### src/rtl/frame_buffer_reader.sv
// frame_buffer_reader
// Reads one frame out of the frame-buffer RAM in raster order and presents it
// as a valid/ready pixel stream with sof/eol/eof markers. A 2-entry buffer
// absorbs the RAM's one-cycle read latency and downstream backpressure. The
// buffer is bypassed when it is empty, so the first pixel appears two cycles
// after start_i.
module frame_buffer_reader #(
  parameter int WIDTH    = 12,
  parameter int H_ACTIVE = 320,
  parameter int V_ACTIVE = 240,
  parameter int DEPTH    = H_ACTIVE * V_ACTIVE,
  parameter int ADDR_W   = $clog2(DEPTH)
) (
  input  logic              clk_i,
  input  logic              reset_ni,
  input  logic              start_i,
  output logic              read_en_o,
  output logic [ADDR_W-1:0] read_address_o,
  input  logic [WIDTH-1:0]  read_data_i,
  output logic [WIDTH-1:0]  m_data_o,
  output logic              m_valid_o,
  input  logic              m_ready_i,
  output logic              m_sof_o,
  output logic              m_eol_o,
  output logic              m_eof_o,
  output logic              busy_o,
  output logic              frame_done_o
);

  localparam int X_W = (H_ACTIVE > 1) ? $clog2(H_ACTIVE) : 1;
  localparam int Y_W = (V_ACTIVE > 1) ? $clog2(V_ACTIVE) : 1;
  localparam int E_W = WIDTH + 3;

  typedef enum logic [1:0] {IDLE, READ, DRAIN} state_t;

  state_t            state, state_next;
  logic [ADDR_W-1:0] addr;
  logic [X_W-1:0]    x;
  logic [Y_W-1:0]    y;
  logic              inflight;
  logic [2:0]        flags_d;
  logic [E_W-1:0]    buf_mem [2];
  logic              rd_ptr, wr_ptr;
  logic [1:0]        count;
  logic              pop, push, pop_buf;
  logic              last_addr, issue_sof, issue_eol, issue_eof;

  assign read_address_o = addr;

  // Marker flags for the pixel being requested this cycle.
  always_comb begin
    last_addr = (addr == ADDR_W'(DEPTH - 1));
    issue_sof = (x == '0) && (y == '0);
    issue_eol = (x == X_W'(H_ACTIVE - 1));
    issue_eof = issue_eol && (y == Y_W'(V_ACTIVE - 1));
  end

  // Stream output: the buffer head if occupied, otherwise the returning RAM word.
  always_comb begin
    m_valid_o = (count != 2'd0) || inflight;
    if (count != 2'd0) begin
      {m_data_o, m_sof_o, m_eol_o, m_eof_o} = buf_mem[rd_ptr];
    end else if (inflight) begin
      {m_data_o, m_sof_o, m_eol_o, m_eof_o} = {read_data_i, flags_d};
    end else begin
      {m_data_o, m_sof_o, m_eol_o, m_eof_o} = '0;
    end
    pop     = m_valid_o && m_ready_i;
    push    = inflight && !(pop && (count == 2'd0));
    pop_buf = pop && (count != 2'd0);
  end

  // FSM state register; frame_done_o marks the cycle after the eof pixel is taken.
  always_ff @(posedge clk_i or negedge reset_ni) begin
    if (!reset_ni) begin
      state        <= IDLE;
      frame_done_o <= 1'b0;
    end else begin
      state        <= state_next;
      frame_done_o <= (state == DRAIN) && pop && m_eof_o;
    end
  end

  // FSM next-state: a start coinciding with the done pulse is not honoured.
  always_comb begin
    state_next = state;
    unique case (state)
      IDLE:    if (start_i && !frame_done_o) state_next = READ;
      READ:    if (read_en_o && last_addr)   state_next = DRAIN;
      DRAIN:   if (pop && m_eof_o)           state_next = IDLE;
      default: state_next = IDLE;
    endcase
  end

  // FSM outputs: issue a read only if its data is guaranteed a buffer slot.
  always_comb begin
    busy_o    = (state != IDLE);
    read_en_o = (state == READ) &&
                (({1'b0, count} + {2'b0, inflight}) < (3'd2 + {2'b0, pop}));
  end

  // Raster counters advance per issued read and rewind whenever the reader idles.
  always_ff @(posedge clk_i or negedge reset_ni) begin
    if (!reset_ni) begin
      addr <= '0;
      x    <= '0;
      y    <= '0;
    end else if (state_next == IDLE) begin
      addr <= '0;
      x    <= '0;
      y    <= '0;
    end else if (read_en_o && !last_addr) begin
      addr <= addr + 1'b1;
      if (x == X_W'(H_ACTIVE - 1)) begin
        x <= '0;
        y <= y + 1'b1;
      end else begin
        x <= x + 1'b1;
      end
    end
  end

  // Markers ride alongside the RAM latency so they line up with read_data_i.
  always_ff @(posedge clk_i or negedge reset_ni) begin
    if (!reset_ni) begin
      inflight <= 1'b0;
      flags_d  <= '0;
    end else begin
      inflight <= read_en_o;
      if (read_en_o) flags_d <= {issue_sof, issue_eol, issue_eof};
    end
  end

  // Two-entry pixel buffer; a bypassed pop leaves it untouched.
  always_ff @(posedge clk_i or negedge reset_ni) begin
    if (!reset_ni) begin
      buf_mem[0] <= '0;
      buf_mem[1] <= '0;
      rd_ptr     <= 1'b0;
      wr_ptr     <= 1'b0;
      count      <= 2'd0;
    end else begin
      if (push) begin
        buf_mem[wr_ptr] <= {read_data_i, flags_d};
        wr_ptr          <= ~wr_ptr;
      end
      if (pop_buf) rd_ptr <= ~rd_ptr;
      count <= count + {1'b0, push} - {1'b0, pop_buf};
    end
  end

endmodule

### config.mk
export PLATFORM = asap7
export DESIGN_NAME = frame_buffer_reader
export DESIGN_NICKNAME = d
export VERILOG_FILES = /design/src/rtl/frame_buffer_reader.sv
export SDC_FILE = /design/constraint.sdc
export NUM_CORES = 1
export LEC_CHECK = 0
export ABC_CLOCK_PERIOD_IN_PS = 728
export CORE_AREA = 1.5 1.5 13.3 13.5
export CORNER = TC
export CTS_CLUSTER_SIZE = 28
export DETAILED_ROUTE_END_ITERATION = 12
export DIE_AREA = 0 0 14.8 15
export DONT_BUFFER_PORTS = 1
export MAX_ROUTING_LAYER = M5
export PLACE_DENSITY_LB_ADDON = 0.1
export SYNTH_ARGS = -nofsm -noshare
export SYNTH_HDL_FRONTEND = slang
export SYNTH_SLANG_ARGS = --single-unit
### constraint.sdc
# times in ps, capacitances in fF
create_clock -name clk_i -period 728 [get_ports clk_i]
set_input_delay 182 -clock clk_i [delete_from_list [all_inputs] [get_ports clk_i]]
set_output_delay 182 -clock clk_i [all_outputs]
set_load 1 [all_outputs]
==> results of run 1 <==
[through the flow]
step / power (mW) / area, um^2 / utilization (%) / worst slack (ps)
after floorplan: 0.4750 / 68.86 / - / 234.8
after global placement: 0.4932 / 68.80 / 49.20 / 188.7
after detailed placement: 0.4957 / 68.80 / 49.20 / 186.9
after CTS: 0.5713 / 70.38 / 50.32 / 186.7
after global routing: 0.5924 / 70.38 / 50.32 / 174.4
final: 0.5681 / 70.38 / 50.32 / 185.1
[kinds of logic (layout without fill, tap and decap cells)]
logic type	Yosys count	count (layout)	share of synthesized area, %
and+or+nand+nor	183	183	26.06
AOI/OAI and AO/OA	127	127	21.15
buffers and inverters	92	80	8.420
DFF	75	75	43.32
xor gates and xnor gates	4	4	0.9776
other	1	75	0.06665
[cell usage in the layout (no fill, tap or decap), drive strengths merged, types with 11 or more instances in the layout]
master      n
OR4        14
DFFASRHQN  75
BUF        12
AND4       11
TIEHI      75
NOR2       39
OA21       14
AND3       57
AO21       78
NAND2      26
INV        68
[power by group]
part	switching (mW)	internal, mW
combinational	0.144	0.134
clock	0.0458	0.0304
sequential	0.0462	0.168
total	0.236	0.332
[critical path, delay by kind of cell]
| family | cells | cell delay (ps) |
|---|---|---|
| AOI/OAI and AO/OA | 2 | 73 |
| buffers and inverters | 1 | 23 |
| and+or+nand+nor | 1 | 79 |
[layer usage]
metal	routed length, um	vias up	global-route usage [%]	share of wire (%)
M2	538	2626	17.09	40
M1	-	1708	-	-
M3	664	229	14.61	49
M7	0	-	-	0
M5	44	0	2.359	3.2
M4	109	44	2.077	8.0
M6	0	0	-	0
[worst max path at each step]
stage / cells after the start / start / slack (ps) / endpoint
6_report: 4 / m_ready_i / 185 / read_en_o
5_1_grt: 4 / m_ready_i / 174 / read_en_o
3_5_place_dp: 4 / m_ready_i / 187 / read_en_o
2_1_floorplan: 5 / m_ready_i / 235 / read_en_o
4_1_cts: 4 / m_ready_i / 187 / read_en_o
3_3_place_gp: 4 / m_ready_i / 189 / read_en_o
[synthesized netlist by cell type (all sizes together)]
| cell | n | area share, % |
|---|---|---|
| NOR3 | 1 | 0.24 |
| INV | 62 | 4.2 |
| AOI221 | 1 | 0.31 |
| XNOR2 | 4 | 0.98 |
| AND4 | 11 | 1.7 |
| AND3 | 57 | 7.8 |
| AO21 | 78 | 10 |
| OA31 | 1 | 0.33 |
| OR4 | 14 | 2.2 |
| OR3 | 8 | 1.1 |
| OA211 | 9 | 1.6 |
| NOR2 | 39 | 5.2 |
| NAND3 | 1 | 0.24 |
| AND5 | 8 | 1.4 |
| AO221 | 1 | 0.22 |
| BUF | 30 | 4.3 |
| AOI21 | 6 | 1.1 |
| AO22 | 2 | 0.40 |
| OR5 | 5 | 0.89 |
| AOI211 | 1 | 0.27 |
| OAI22 | 2 | 0.44 |
| OAI21 | 2 | 0.36 |
| OR2 | 4 | 0.53 |
| NAND2 | 26 | 3.5 |
| TIEHI | 1 | 0.067 |
| AO31 | 9 | 3.2 |
| OA21 | 14 | 2.2 |
| OA221 | 1 | 0.36 |
| AND2 | 9 | 1.3 |
| DFFASRHQN | 75 | 43 |
[area by class of cell]
type,count,share of cell area [%]
clock buffer,10,1.554
tie,75,4.661
sequential,75,40.40
multi-input combinational,314,44.93
clock inverter,6,0.6837
tap,88,3.646
inverter,62,3.874
timing repair buffer,2,0.2486
[sequential cells by signal (all words and copies together), names as in the netlist]
register        cells
read_address_o     17
flags_d             3
buf_mem            30
state               2
x                   9
wr_ptr              1
rd_ptr              1
inflight            1
y                   8
count               2
frame_done_o        1
==> implementation parameters, run 1 <==
Parameter                              Value

Worst hold path
  Min-Delay Startpoint ... flags_d[0]
  Min-delay worst type ... reg2reg
  Hold-critical path endpoint ... buf_mem[0]
  Hold Path Cell Cnt ... 1

STA
  Max-slew headroom at the worst pin ... 23.68%
  Count of pins over their slew limit ... 0
  Number of hold violations in the final report ... 0
  Part of the cycle the worst path needs ... 74.58%
  Fin crit period ... 542.9 ps
  Unrepaired setup endpoints after global routing ... no
  Maximum clock skew at final layout ... 4.326 ps
  Pin slew with the least headroom to its limit ... 244.2 ps
  Summed negative setup slack over all endpoints ... 0 ps
  Final setup violation count ... 0
  Maximum clock frequency ... 1842 MHz
  Hold Slack ... 60.44 ps

Floorplanning
  Chip height ... 15 um
  Starting Density ... 46.92%
  Area of the core region ... 139.9 um^2
  Number of core rows ... 44
  Number of top-level pins ... 52
  Overall die area ... 222.0 um^2
  Die width ... 14.80 um

Drt
  Number of remaining DRC errors ... 0
  Mean number of vias per cell ... 7.290
  Number of routed nets with antenna violations ... 0
  Drt wl/cell ... 2.146 um
  Number of search-and-repair iterations in the first detailed-routing pass ... 3
  Total vias in the final route ... 4607
  Total wire length after detailed routing ... 1356 um
  Number of design-rule violations left by the first detailed-router iteration ... 104

Clock tree
  Clock-pin slew on the worst setup and hold paths ... 24 ps
  Maximum level of the CTS H-tree ... 3
  Number of buffers between clock root and the deepest sink ... 2
  Count of clock tree sinks ... 75
  Insertion delay of the later-clocked pin in the worst-skew pair ... 65 ps
  Number of clock buffers inserted by TritonCTS ... 9
  Count of cells resized by post-cts repair ... 0
  Root buffer cell ... BUFx4_ASAP7_75t_R
  Count of hold-fix buffers inserted at cts ... 0
  Post-CTS setup repair buffer count ... 0
  CTS tree ... done

Critical path
  Endpoint required time on the critical path ... 546 ps
  Worst reg2reg path startpoint ... count[0]
  Endpoint kind of the worst setup timing path ... output pin
  Category of the critical setup timing path ... in2out
  Depth of the worst register-to-register path ... 5
  Worst path slowest cell ... NAND2x1_ASAP7_75t_R
  Setup slack of the worst register-to-register path ... 265 ps
  Kind of launch point of the worst setup path ... primary input
  Cell-by-cell listing of the critical path ... OA21x2 -> AO21x1 -> NAND2x1 -> INVx2
  WP data arrival ... 361 ps
  CP peak stage delay ... 79 ps
  Maximum fanout along the worst path ... 15
  Worst flop-to-flop path endpoint ... read_address_o[13]

Pwr
  Lkg Pwr ... 43.65 nW
  Ratio of total power to cell area ... 8072 mW/mm^2
  IR Drop Worst-Case VDD ... 1.779 mV

GRT
  Global-route wire length before repair ... 2123 um
  Global router's overall resource usage ... 9.625%
  Final global-route overflow total ... 0
  Maximum number of pins on one net before global-route repair ... 76
  Number of global-route vias before repair ... 4186

Layout
  Sequential cell area ... 28.43 um^2
  Layout-stage area growth over the synthesis result ... 7.242%
  Fill cell total of the finished layout ... 766
  Area used by multi-input combinational logic ... 31.62 um^2
  Number of diodes added for antenna fixing ... 0
  Share of post-route cells with drive strength above 1 ... 14.89%
  NumNets Final ... 555
  Number of standard cells in the final layout excluding fillers ... 632

Logic synthesis
  Sequential element share of the synthesized area ... 43.32%
  Combined area of all synthesized cells ... 65.63 um^2
  Yosys warnings ... 1
  Average cell area after synthesis ... 0.1362 um^2
  Count of different cell masters after synthesis ... 38
  Cell count after synthesis ... 482
  Count of state elements after synthesis ... 75

Run
  Maximum capacitance violations ... 0

Placement
  Number of I/O port buffers ... 0
  Estimated wirelength of the detail-placed design ... 899.5 um
  GPL Wtd Cong ... 0.5660
  Instance count after placement with tap cells included ... 616

Run status
  Run status ... finished clean
No activity file was read; power rests on OpenSTA's default activity.
==> run 2: changes to the inputs <==
--- a/config.mk
+++ b/config.mk
@@ -5,7 +5,8 @@
 export SDC_FILE = /design/constraint.sdc
 export NUM_CORES = 1
 export LEC_CHECK = 0
-export ABC_CLOCK_PERIOD_IN_PS = 728
+export ABC_AREA = 1
+export ABC_CLOCK_PERIOD_IN_PS = 495
 export CORE_AREA = 1.5 1.5 13.3 13.5
 export CORNER = TC
 export CTS_CLUSTER_SIZE = 28
==> constraint.sdc (replaced) <==
# times in ps, capacitances in fF
create_clock -name clk_i -period 495 [get_ports clk_i]
set_input_delay 123.75 -clock clk_i [delete_from_list [all_inputs] [get_ports clk_i]]
set_output_delay 123.75 -clock clk_i [all_outputs]
set_load 1 [all_outputs]
==> run 2 against run 1 <==
Net effect: register-to-register slack lost 150 ps; wire length fell by 9.9%; first-iteration DRC count is 20% lower; global-route usage is 0.50 points lower; combinational power rose by 43%; worst hold slack lost 29 ps; sequential power grew 49%; via count decreased by 11%; clock skew is 0.95 ps higher; largest cell class unchanged.
==> implementation parameters, run 2 <==
Parameter                              Value

Critical path
  Kind of launch point of the worst setup path ... register (was primary input)
  Depth of the worst register-to-register path ... 9 (was 5)
  Setup slack of the worst register-to-register path ... 116 ps (was 265 ps)
  Endpoint kind of the worst setup timing path ... output pin (unchanged)
  WP data arrival ... 275 ps (was 361 ps)
  Maximum fanout along the worst path ... 18 (was 15)
  Worst reg2reg path startpoint ... count[1] (was count[0])
  Category of the critical setup timing path ... reg2out (was in2out)
  Endpoint required time on the critical path ... 371 ps (was 546 ps)
  Worst flop-to-flop path endpoint ... x[8] (was read_address_o[13])

GRT
  Final global-route overflow total ... 0 (unchanged)
  Maximum number of pins on one net before global-route repair ... 76 (unchanged)
  Global router's overall resource usage ... 9.121% (was 9.625%)
  Global-route wire length before repair ... 1980 um (was 2123 um)
  Number of global-route vias before repair ... 3893 (was 4186)

Layout
  Most common cell after layout, fill and taps aside ... NAND2x1_ASAP7_75t_R (was AO21x1_ASAP7_75t_R)
  Area used by multi-input combinational logic ... 32.60 um^2 (was 31.62 um^2)
  Post-route standard cell area excluding fillers ... 71.53 um^2 (was 70.38 um^2)
  Share of post-route cells with drive strength above 1 ... 18.30% (was 14.89%)
  Layout-stage area growth over the synthesis result ... 9.607% (was 7.242%)
  Highest-count cells in the layout ignoring fill and taps ... 108 x NAND2x1_ASAP7_75t_R, 75 x DFFASRHQNx1_ASAP7_75t_R, 75 x TIEHIx1_ASAP7_75t_R, 50 x INVx1_ASAP7_75t_R, 34 x NOR2x1_ASAP7_75t_R (was 77 x AO21x1_ASAP7_75t_R, 75 x DFFASRHQNx1_ASAP7_75t_R, 75 x TIEHIx1_ASAP7_75t_R, 61 x INVx1_ASAP7_75t_R, 47 x AND3x1_ASAP7_75t_R)
  Number of diodes added for antenna fixing ... 0 (unchanged)
  Register with the most flip-flops ... buf_mem (unchanged)
  NumNets Final ... 552 (was 555)
  Sequential cell area ... 28.43 um^2 (unchanged)
  Fill cell total of the finished layout ... 749 (was 766)
  Final Util ... 51.15% (was 50.32%)
  Number of standard cells in the final layout excluding fillers ... 629 (was 632)
  Number of flip-flops under the largest register name ... 30 (unchanged)

Clock tree
  Count of hold-fix buffers inserted at cts ... 0 (unchanged)
  Maximum level of the CTS H-tree ... 3 (unchanged)
  CTS tree ... done (unchanged)
  Post-CTS setup repair buffer count ... 0 (unchanged)
  Number of clock buffers inserted by TritonCTS ... 9 (unchanged)
  Root buffer cell ... BUFx4_ASAP7_75t_R (unchanged)
  Insertion delay of the later-clocked pin in the worst-skew pair ... 66 ps (was 65 ps)
  Number of buffers between clock root and the deepest sink ... 2 (unchanged)
  Count of clock tree sinks ... 75 (unchanged)
  Clock-pin slew on the worst setup and hold paths ... 26 ps (was 24 ps)
  Count of cells resized by post-cts repair ... 0 (unchanged)

STA
  Final setup violation count ... 0 (unchanged)
  Fin crit period ... 398.4 ps
  Count of pins over their slew limit ... 0 (unchanged)
  Maximum clock frequency ... 2510 MHz
  Pin slew with the least headroom to its limit ... 146.3 ps (was 244.2 ps)
  Part of the cycle the worst path needs ... 80.49%
  Summed negative setup slack over all endpoints ... 0 ps (unchanged)
  Maximum clock skew at final layout ... 5.279 ps (was 4.326 ps)
  Final critical-path setup slack ... 96.57 ps (was 185.1 ps)
  Unrepaired setup endpoints after global routing ... no (unchanged)
  Number of hold violations in the final report ... 0 (unchanged)
  Max-slew headroom at the worst pin ... 54.29% (was 23.68%)

Pwr
  Ratio of total power to cell area ... 11670 mW/mm^2 (was 8072 mW/mm^2)
  Switching Fraction ... 43.28% (was 41.47%)
  Clk network pwr share ... 14.3% (was 13.4%)
  Power spent charging and discharging nets ... 361.4 uW (was 235.6 uW)
  Lkg Pwr ... 47.32 nW (was 43.65 nW)
  Combinational cell fraction of total power ... 47.6% (was 48.9%)
  Share of total power in sequential cells ... 38.1% (was 37.7%)
  Internal power ... 473.5 uW (was 332.5 uW)
  IR Drop Worst-Case VDD ... 2.836 mV (was 1.779 mV)

Logic synthesis
  Cell count after synthesis ... 464 (was 482)
  Count of state elements after synthesis ... 75 (unchanged)
  Top cells by area, synth ... DFFASRHQNx1_ASAP7_75t_R 44%, NAND2x1_ASAP7_75t_R 14%, OA21x2_ASAP7_75t_R 4.7%, NOR2x1_ASAP7_75t_R 4.6%, XOR2x2_ASAP7_75t_R 3.7% (was DFFASRHQNx1_ASAP7_75t_R 43%, AO21x1_ASAP7_75t_R 10%, AND3x1_ASAP7_75t_R 6.3%, NOR2x1_ASAP7_75t_R 5.2%, INVx1_ASAP7_75t_R 4.1%)
  Yosys warnings ... 1 (unchanged)
  Average cell area after synthesis ... 0.1406 um^2 (was 0.1362 um^2)
  Top_reg_cell synth ... DFFASRHQNx1_ASAP7_75t_R (unchanged)
  Most numerous cell in the Yosys netlist ... NAND2x1_ASAP7_75t_R (was AO21x1_ASAP7_75t_R)
  Proportion of register bits with asynchronous set or reset after synthesis ... 100.0% (unchanged)
  Combined area of all synthesized cells ... 65.26 um^2 (was 65.63 um^2)
  Fraction of post-synthesis cell area in the top cell type by area ... 43.57% (was 43.32%)
  Sequential element share of the synthesized area ... 43.57% (was 43.32%)
  Count of different cell masters after synthesis ... 37 (was 38)
  Most frequent cells after synthesis ... 108 x NAND2x1_ASAP7_75t_R, 75 x DFFASRHQNx1_ASAP7_75t_R, 50 x INVx1_ASAP7_75t_R (was 77 x AO21x1_ASAP7_75t_R, 75 x DFFASRHQNx1_ASAP7_75t_R, 61 x INVx1_ASAP7_75t_R)
  Dominant cell type by area after synthesis ... DFFASRHQNx1_ASAP7_75t_R (unchanged)

Floorplanning
  Number of core rows ... 44 (unchanged)
  Chip height ... 15 um (unchanged)
  Area of the core region ... 139.9 um^2 (unchanged)
  Starting Density ... 46.66% (was 46.92%)
  Overall die area ... 222.0 um^2 (unchanged)
  Die width ... 14.80 um (unchanged)
  Number of top-level pins ... 52 (unchanged)

Placement
  Post-Place Cell Area ... 69.82 um^2 (was 68.80 um^2)
  Instance count after placement with tap cells included ... 613 (was 616)
  GPL Wtd Cong ... 0.5799 (was 0.5660)
  Worst setup timing slack at the placement stage ... 114.1 ps (was 186.9 ps)
  Estimated wirelength of the detail-placed design ... 855.1 um (was 899.5 um)
  Number of I/O port buffers ... 0 (unchanged)

Drt
  Number of remaining DRC errors ... 0 (unchanged)
  Number of routed nets with antenna violations ... 0 (unchanged)
  Number of search-and-repair iterations in the first detailed-routing pass ... 4 (was 3)
  Total wire length after detailed routing ... 1222 um (was 1356 um)
  Total vias in the final route ... 4115 (was 4607)
  Drt wl/cell ... 1.943 um (was 2.146 um)
  Mean number of vias per cell ... 6.542 (was 7.290)
  Number of design-rule violations left by the first detailed-router iteration ... 83 (was 104)

Run
  Maximum capacitance violations ... 0 (unchanged)

Worst hold path
  Min-delay worst type ... in2async (was reg2reg)

Run status
  Run status ... finished clean (unchanged)
==> run 2: worst max path at each step <==
stage	startpoint	endpoint	depth (start not counted)
final	count[1]	m_eof_o	4
after global routing	count[1]	m_eof_o	4
after CTS	count[1]	m_eof_o	4
after detailed placement	read_address_o[0]	read_address_o[15]	9
after global placement	read_address_o[1]	read_address_o[16]	10
after floorplan	m_ready_i	y[1]	10
==> run 2: cell families after synthesis <==
logic type                count (synthesis)  share of synthesized area [%]
and+or+nand+nor                         213                          31.46
AOI/OAI and AO/OA                        86                          14.57
DFF                                      75                          43.57
buffers and inverters                    73                          6.412
xor gates and xnor gates                 16                          3.932
other                                     1                        0.06702
==> run 2: through the flow <==
stage / hold WS (ps) / total power, mW
floorplan: 58.80 / 0.6865
global placement: 61.89 / 0.7209
detailed placement: 62.10 / 0.7225
CTS: 28.62 / 0.8423
global route: 23.69 / 0.8736
finish: 31.61 / 0.8350
==> run 2: cell type report <==
type	count	share of cell area, %
well taps	88	3.587
clock inverters	6	0.8153
repair buffers	5	0.6115
inverters	55	3.506
multi-input cells	315	45.58
flip-flops and latches	75	39.75
clock buffers	10	1.570
tie cells	75	4.586
==> run 2: power groups by stage <==
stage | Combinational, mW | Clock, mW | Sequential (mW)
floorplan | 0.370 | 0 | 0.317
global placement | 0.398 | 0 | 0.323
detailed placement | 0.399 | 0 | 0.324
CTS | 0.402 | 0.122 | 0.319
global route | 0.422 | 0.128 | 0.324
finish | 0.398 | 0.119 | 0.318
==> run 2: critical path, cell delays in order (launching register included) <==
cell                     delay (ps)
DFFASRHQNx1_ASAP7_75t_R          86
NAND2x2_ASAP7_75t_R              29
BUFx3_ASAP7_75t_R                40
OAI21x1_ASAP7_75t_R              25
OAI21x1_ASAP7_75t_R              27
==> run 2: per-layer routing <==
layer  GRT usage [%]  routed length (um)
M2             16.14                 489
M3             13.77                 610
M4             1.932                  77
M5             2.451                  44
M6                 -                   0
M7                 -                   0
==> run 3: changes to the inputs <==
--- a/config.mk
+++ b/config.mk
@@ -5,8 +5,8 @@
 export SDC_FILE = /design/constraint.sdc
 export NUM_CORES = 1
 export LEC_CHECK = 0
-export ABC_AREA = 1
-export ABC_CLOCK_PERIOD_IN_PS = 495
+export ABC_AREA = 0
+export ABC_CLOCK_PERIOD_IN_PS = 365
 export CORE_AREA = 1.5 1.5 13.3 13.5
 export CORNER = TC
 export CTS_CLUSTER_SIZE = 28
==> constraint.sdc (replaced) <==
# times in ps, capacitances in fF
create_clock -name clk_i -period 365 [get_ports clk_i]
set_input_delay 91.25 -clock clk_i [delete_from_list [all_inputs] [get_ports clk_i]]
set_output_delay 91.25 -clock clk_i [all_outputs]
set_load 1 [all_outputs]
==> run 3 against run 2 <==
Net effect: die area unchanged; sequential share of layout area decreased by 1.0 points; sequential cell count unchanged; total power increased by 44%; wire length increased by 16%; clock power increased by 47%; critical path type unchanged; clock-buffer cell count increased by 6.
==> implementation parameters, run 3 (same netlist as run 1, synthesis figures left out) <==
Parameter                              Value

Run status
  Run status ... finished clean (unchanged)

Placement
  Worst setup timing slack at the placement stage ... 32.07 ps (was 114.1 ps)
  Post-Place Cell Area ... 70.35 um^2 (was 69.82 um^2)
  Estimated wirelength of the detail-placed design ... 957 um (was 855.1 um)
  GPL Wtd Cong ... 0.5587 (was 0.5799)
  Number of I/O port buffers ... 0 (unchanged)
  Instance count after placement with tap cells included ... 631 (was 613)

Floorplanning
  Chip height ... 15 um (unchanged)
  Area of the core region ... 139.9 um^2 (unchanged)
  Number of top-level pins ... 52 (unchanged)
  Number of core rows ... 44 (unchanged)
  Starting Density ... 46.92% (was 46.66%)
  Die width ... 14.80 um (unchanged)
  Overall die area ... 222.0 um^2 (unchanged)

STA
  Summed negative setup slack over all endpoints ... 0 ps (unchanged)
  Part of the cycle the worst path needs ... 95.90%
  Maximum clock skew at final layout ... 3.939 ps (was 5.279 ps)
  Final setup violation count ... 0 (unchanged)
  Unrepaired setup endpoints after global routing ... no (unchanged)
  Pin slew with the least headroom to its limit ... 96.38 ps (was 146.3 ps)
  Fin crit period ... 350.0 ps
  Final critical-path setup slack ... 14.95 ps (was 96.57 ps)
  Count of pins over their slew limit ... 0 (unchanged)
  Number of hold violations in the final report ... 0 (unchanged)
  Maximum clock frequency ... 2857 MHz
  Max-slew headroom at the worst pin ... 69.88% (was 54.29%)

Drt
  Drt wl/cell ... 2.150 um (was 1.943 um)
  Total vias in the final route ... 4661 (was 4115)
  Number of design-rule violations left by the first detailed-router iteration ... 160 (was 83)
  Number of routed nets with antenna violations ... 0 (unchanged)
  Mean number of vias per cell ... 7.051 (was 6.542)
  Number of search-and-repair iterations in the first detailed-routing pass ... 4 (unchanged)
  Number of remaining DRC errors ... 0 (unchanged)
  Total wire length after detailed routing ... 1421 um (was 1222 um)

Layout
  Fill cell total of the finished layout ... 792 (was 749)
  Share of post-route cells with drive strength above 1 ... 19.20% (was 18.30%)
  Number of diodes added for antenna fixing ... 0 (unchanged)
  Layout-stage area growth over the synthesis result ... 11.89% (was 9.607%)
  Number of flip-flops under the largest register name ... 30 (unchanged)
  Highest-count cells in the layout ignoring fill and taps ... 77 x AO21x1_ASAP7_75t_R, 75 x DFFASRHQNx1_ASAP7_75t_R, 75 x TIEHIx1_ASAP7_75t_R, 61 x INVx1_ASAP7_75t_R, 47 x AND3x1_ASAP7_75t_R (was 108 x NAND2x1_ASAP7_75t_R, 75 x DFFASRHQNx1_ASAP7_75t_R, 75 x TIEHIx1_ASAP7_75t_R, 50 x INVx1_ASAP7_75t_R, 34 x NOR2x1_ASAP7_75t_R)
  Post-route standard cell area excluding fillers ... 73.42 um^2 (was 71.53 um^2)
  NumNets Final ... 584 (was 552)
  Number of standard cells in the final layout excluding fillers ... 661 (was 629)
  Most common cell after layout, fill and taps aside ... AO21x1_ASAP7_75t_R (was NAND2x1_ASAP7_75t_R)
  Register with the most flip-flops ... buf_mem (unchanged)

Critical path
  Kind of launch point of the worst setup path ... register (unchanged)
  Worst path bufs/invs ... 1 (unchanged)
  CP peak stage delay ... 77 ps (was 86 ps)
  Endpoint kind of the worst setup timing path ... output pin (unchanged)
  Cell-by-cell listing of the critical path ... BUFx3 -> AND2x4 -> AND3x1 -> AO21x1 (was NAND2x2 -> BUFx3 -> OAI21x1 -> OAI21x1)
  Worst path slowest cell ... DFFASRHQNx1_ASAP7_75t_R (unchanged)
  Maximum fanout along the worst path ... 17 (was 18)
  Endpoint required time on the critical path ... 274 ps (was 371 ps)
  Cell family contributing the most delay on the critical path ... flip-flops (unchanged)
  Category of the critical setup timing path ... reg2out (unchanged)
  WP data arrival ... 259 ps (was 275 ps)

Clock tree
  Maximum level of the CTS H-tree ... 3 (unchanged)
  Number of buffers between clock root and the deepest sink ... 2 (unchanged)
  Insertion delay of the later-clocked pin in the worst-skew pair ... 64 ps (was 66 ps)
  Count of clock tree sinks ... 75 (unchanged)
  Number of clock buffers inserted by TritonCTS ... 9 (unchanged)
  Root buffer cell ... BUFx4_ASAP7_75t_R (unchanged)
  Clock-pin slew on the worst setup and hold paths ... 22 ps (was 26 ps)
  CTS tree ... done (unchanged)

GRT
  Global router's overall resource usage ... 10.18% (was 9.121%)
  Maximum number of pins on one net before global-route repair ... 57 (was 76)
  Number of global-route vias before repair ... 4271 (was 3893)
  Final global-route overflow total ... 0 (unchanged)
  Global-route wire length before repair ... 2204 um (was 1980 um)

Pwr
  Share of total power in sequential cells ... 33.7% (was 38.1%)
  IR Drop Worst-Case VDD ... 4.116 mV (was 2.836 mV)
  Lkg Pwr ... 48.69 nW (was 47.32 nW)
  Power spent charging and discharging nets ... 476.1 uW (was 361.4 uW)
  Internal power ... 728.8 uW (was 473.5 uW)
  Clk network pwr share ... 14.5% (was 14.3%)
  Switching Fraction ... 39.51% (was 43.28%)
  Ratio of total power to cell area ... 16410 mW/mm^2 (was 11670 mW/mm^2)
  Combinational cell fraction of total power ... 51.7% (was 47.6%)

Worst hold path
  Min-delay worst type ... in2async (unchanged)

Run
  Maximum capacitance violations ... 0 (unchanged)
run 3: metrics by stage:
step	hold WS, ps	util, %	power (mW)
CTS	0.06778	52.14	1.207
detailed placement	62.64	50.30	1.022
global placement	62.67	50.30	1.014
global route	0.8686	52.50	1.258
floorplan	59.08	-	0.9474
finish	7.788	52.50	1.205
run 3: layout make-up:
type,count,area [um^2],share of cell area (%)
inverters,62,2.741,3.733
well taps,88,2.566,3.495
flip-flops and latches,75,28.43,38.72
repair buffers,31,2.887,3.932
multi-input cells,314,31.62,43.07
clock buffers,16,1.895,2.581
tie cells,75,3.281,4.468
run 3: worst register-to-register path, delay by kind of cell, from the launching register on:
kind            cells  stage delay [ps]
flops               1               77
compound gates      1               45
buf+inv             2               72
simple gates        4              124
run 3: power by group through the flow:
stage | clock, mW | sequential (mW) | combinational, mW
after CTS | 0.178 | 0.410 | 0.619
final | 0.175 | 0.406 | 0.623
after global placement | 0 | 0.420 | 0.595
after detailed placement | 0 | 0.421 | 0.601
after global routing | 0.187 | 0.413 | 0.658
after floorplan | 0 | 0.395 | 0.552
run 3: final timing paths:
check	startpoint	to	slack [ps]	cells after the start
min in group clk_i	read_data_i[7]	buf_mem[10]	28	1
max in group asynchronous	reset_ni	read_address_o[8]	297	1
setup reg to reg	count[1]	read_address_o[2]	29	7
setup / recovery	count[1]	m_eof_o	15	4
hold reg to reg	flags_d[0]	buf_mem[0]	61	1
hold / removal	reset_ni	rd_ptr	8	0
run 3: per-layer routing:
metal  vias up  wire, um  track usage (%)
M6           0         0                -
M3         242       713            15.51
M4          38       110            2.402
M5           0        43            2.634
M7           -         0                -
M2        2615       553            17.71
M1        1766         -                -
run 3: timing repair:
| item | CTS | global route |
|---|---|---|
| hold buffers | 3 | 3 |
| setup buffers | 5 | 3 |
| endpoints found under the setup margin | 14 | 15 |
| gates resized for setup | 1 | 1 |
| gates cloned | 0 | 0 |
| hold endpoints to repair | 20 | 6 |
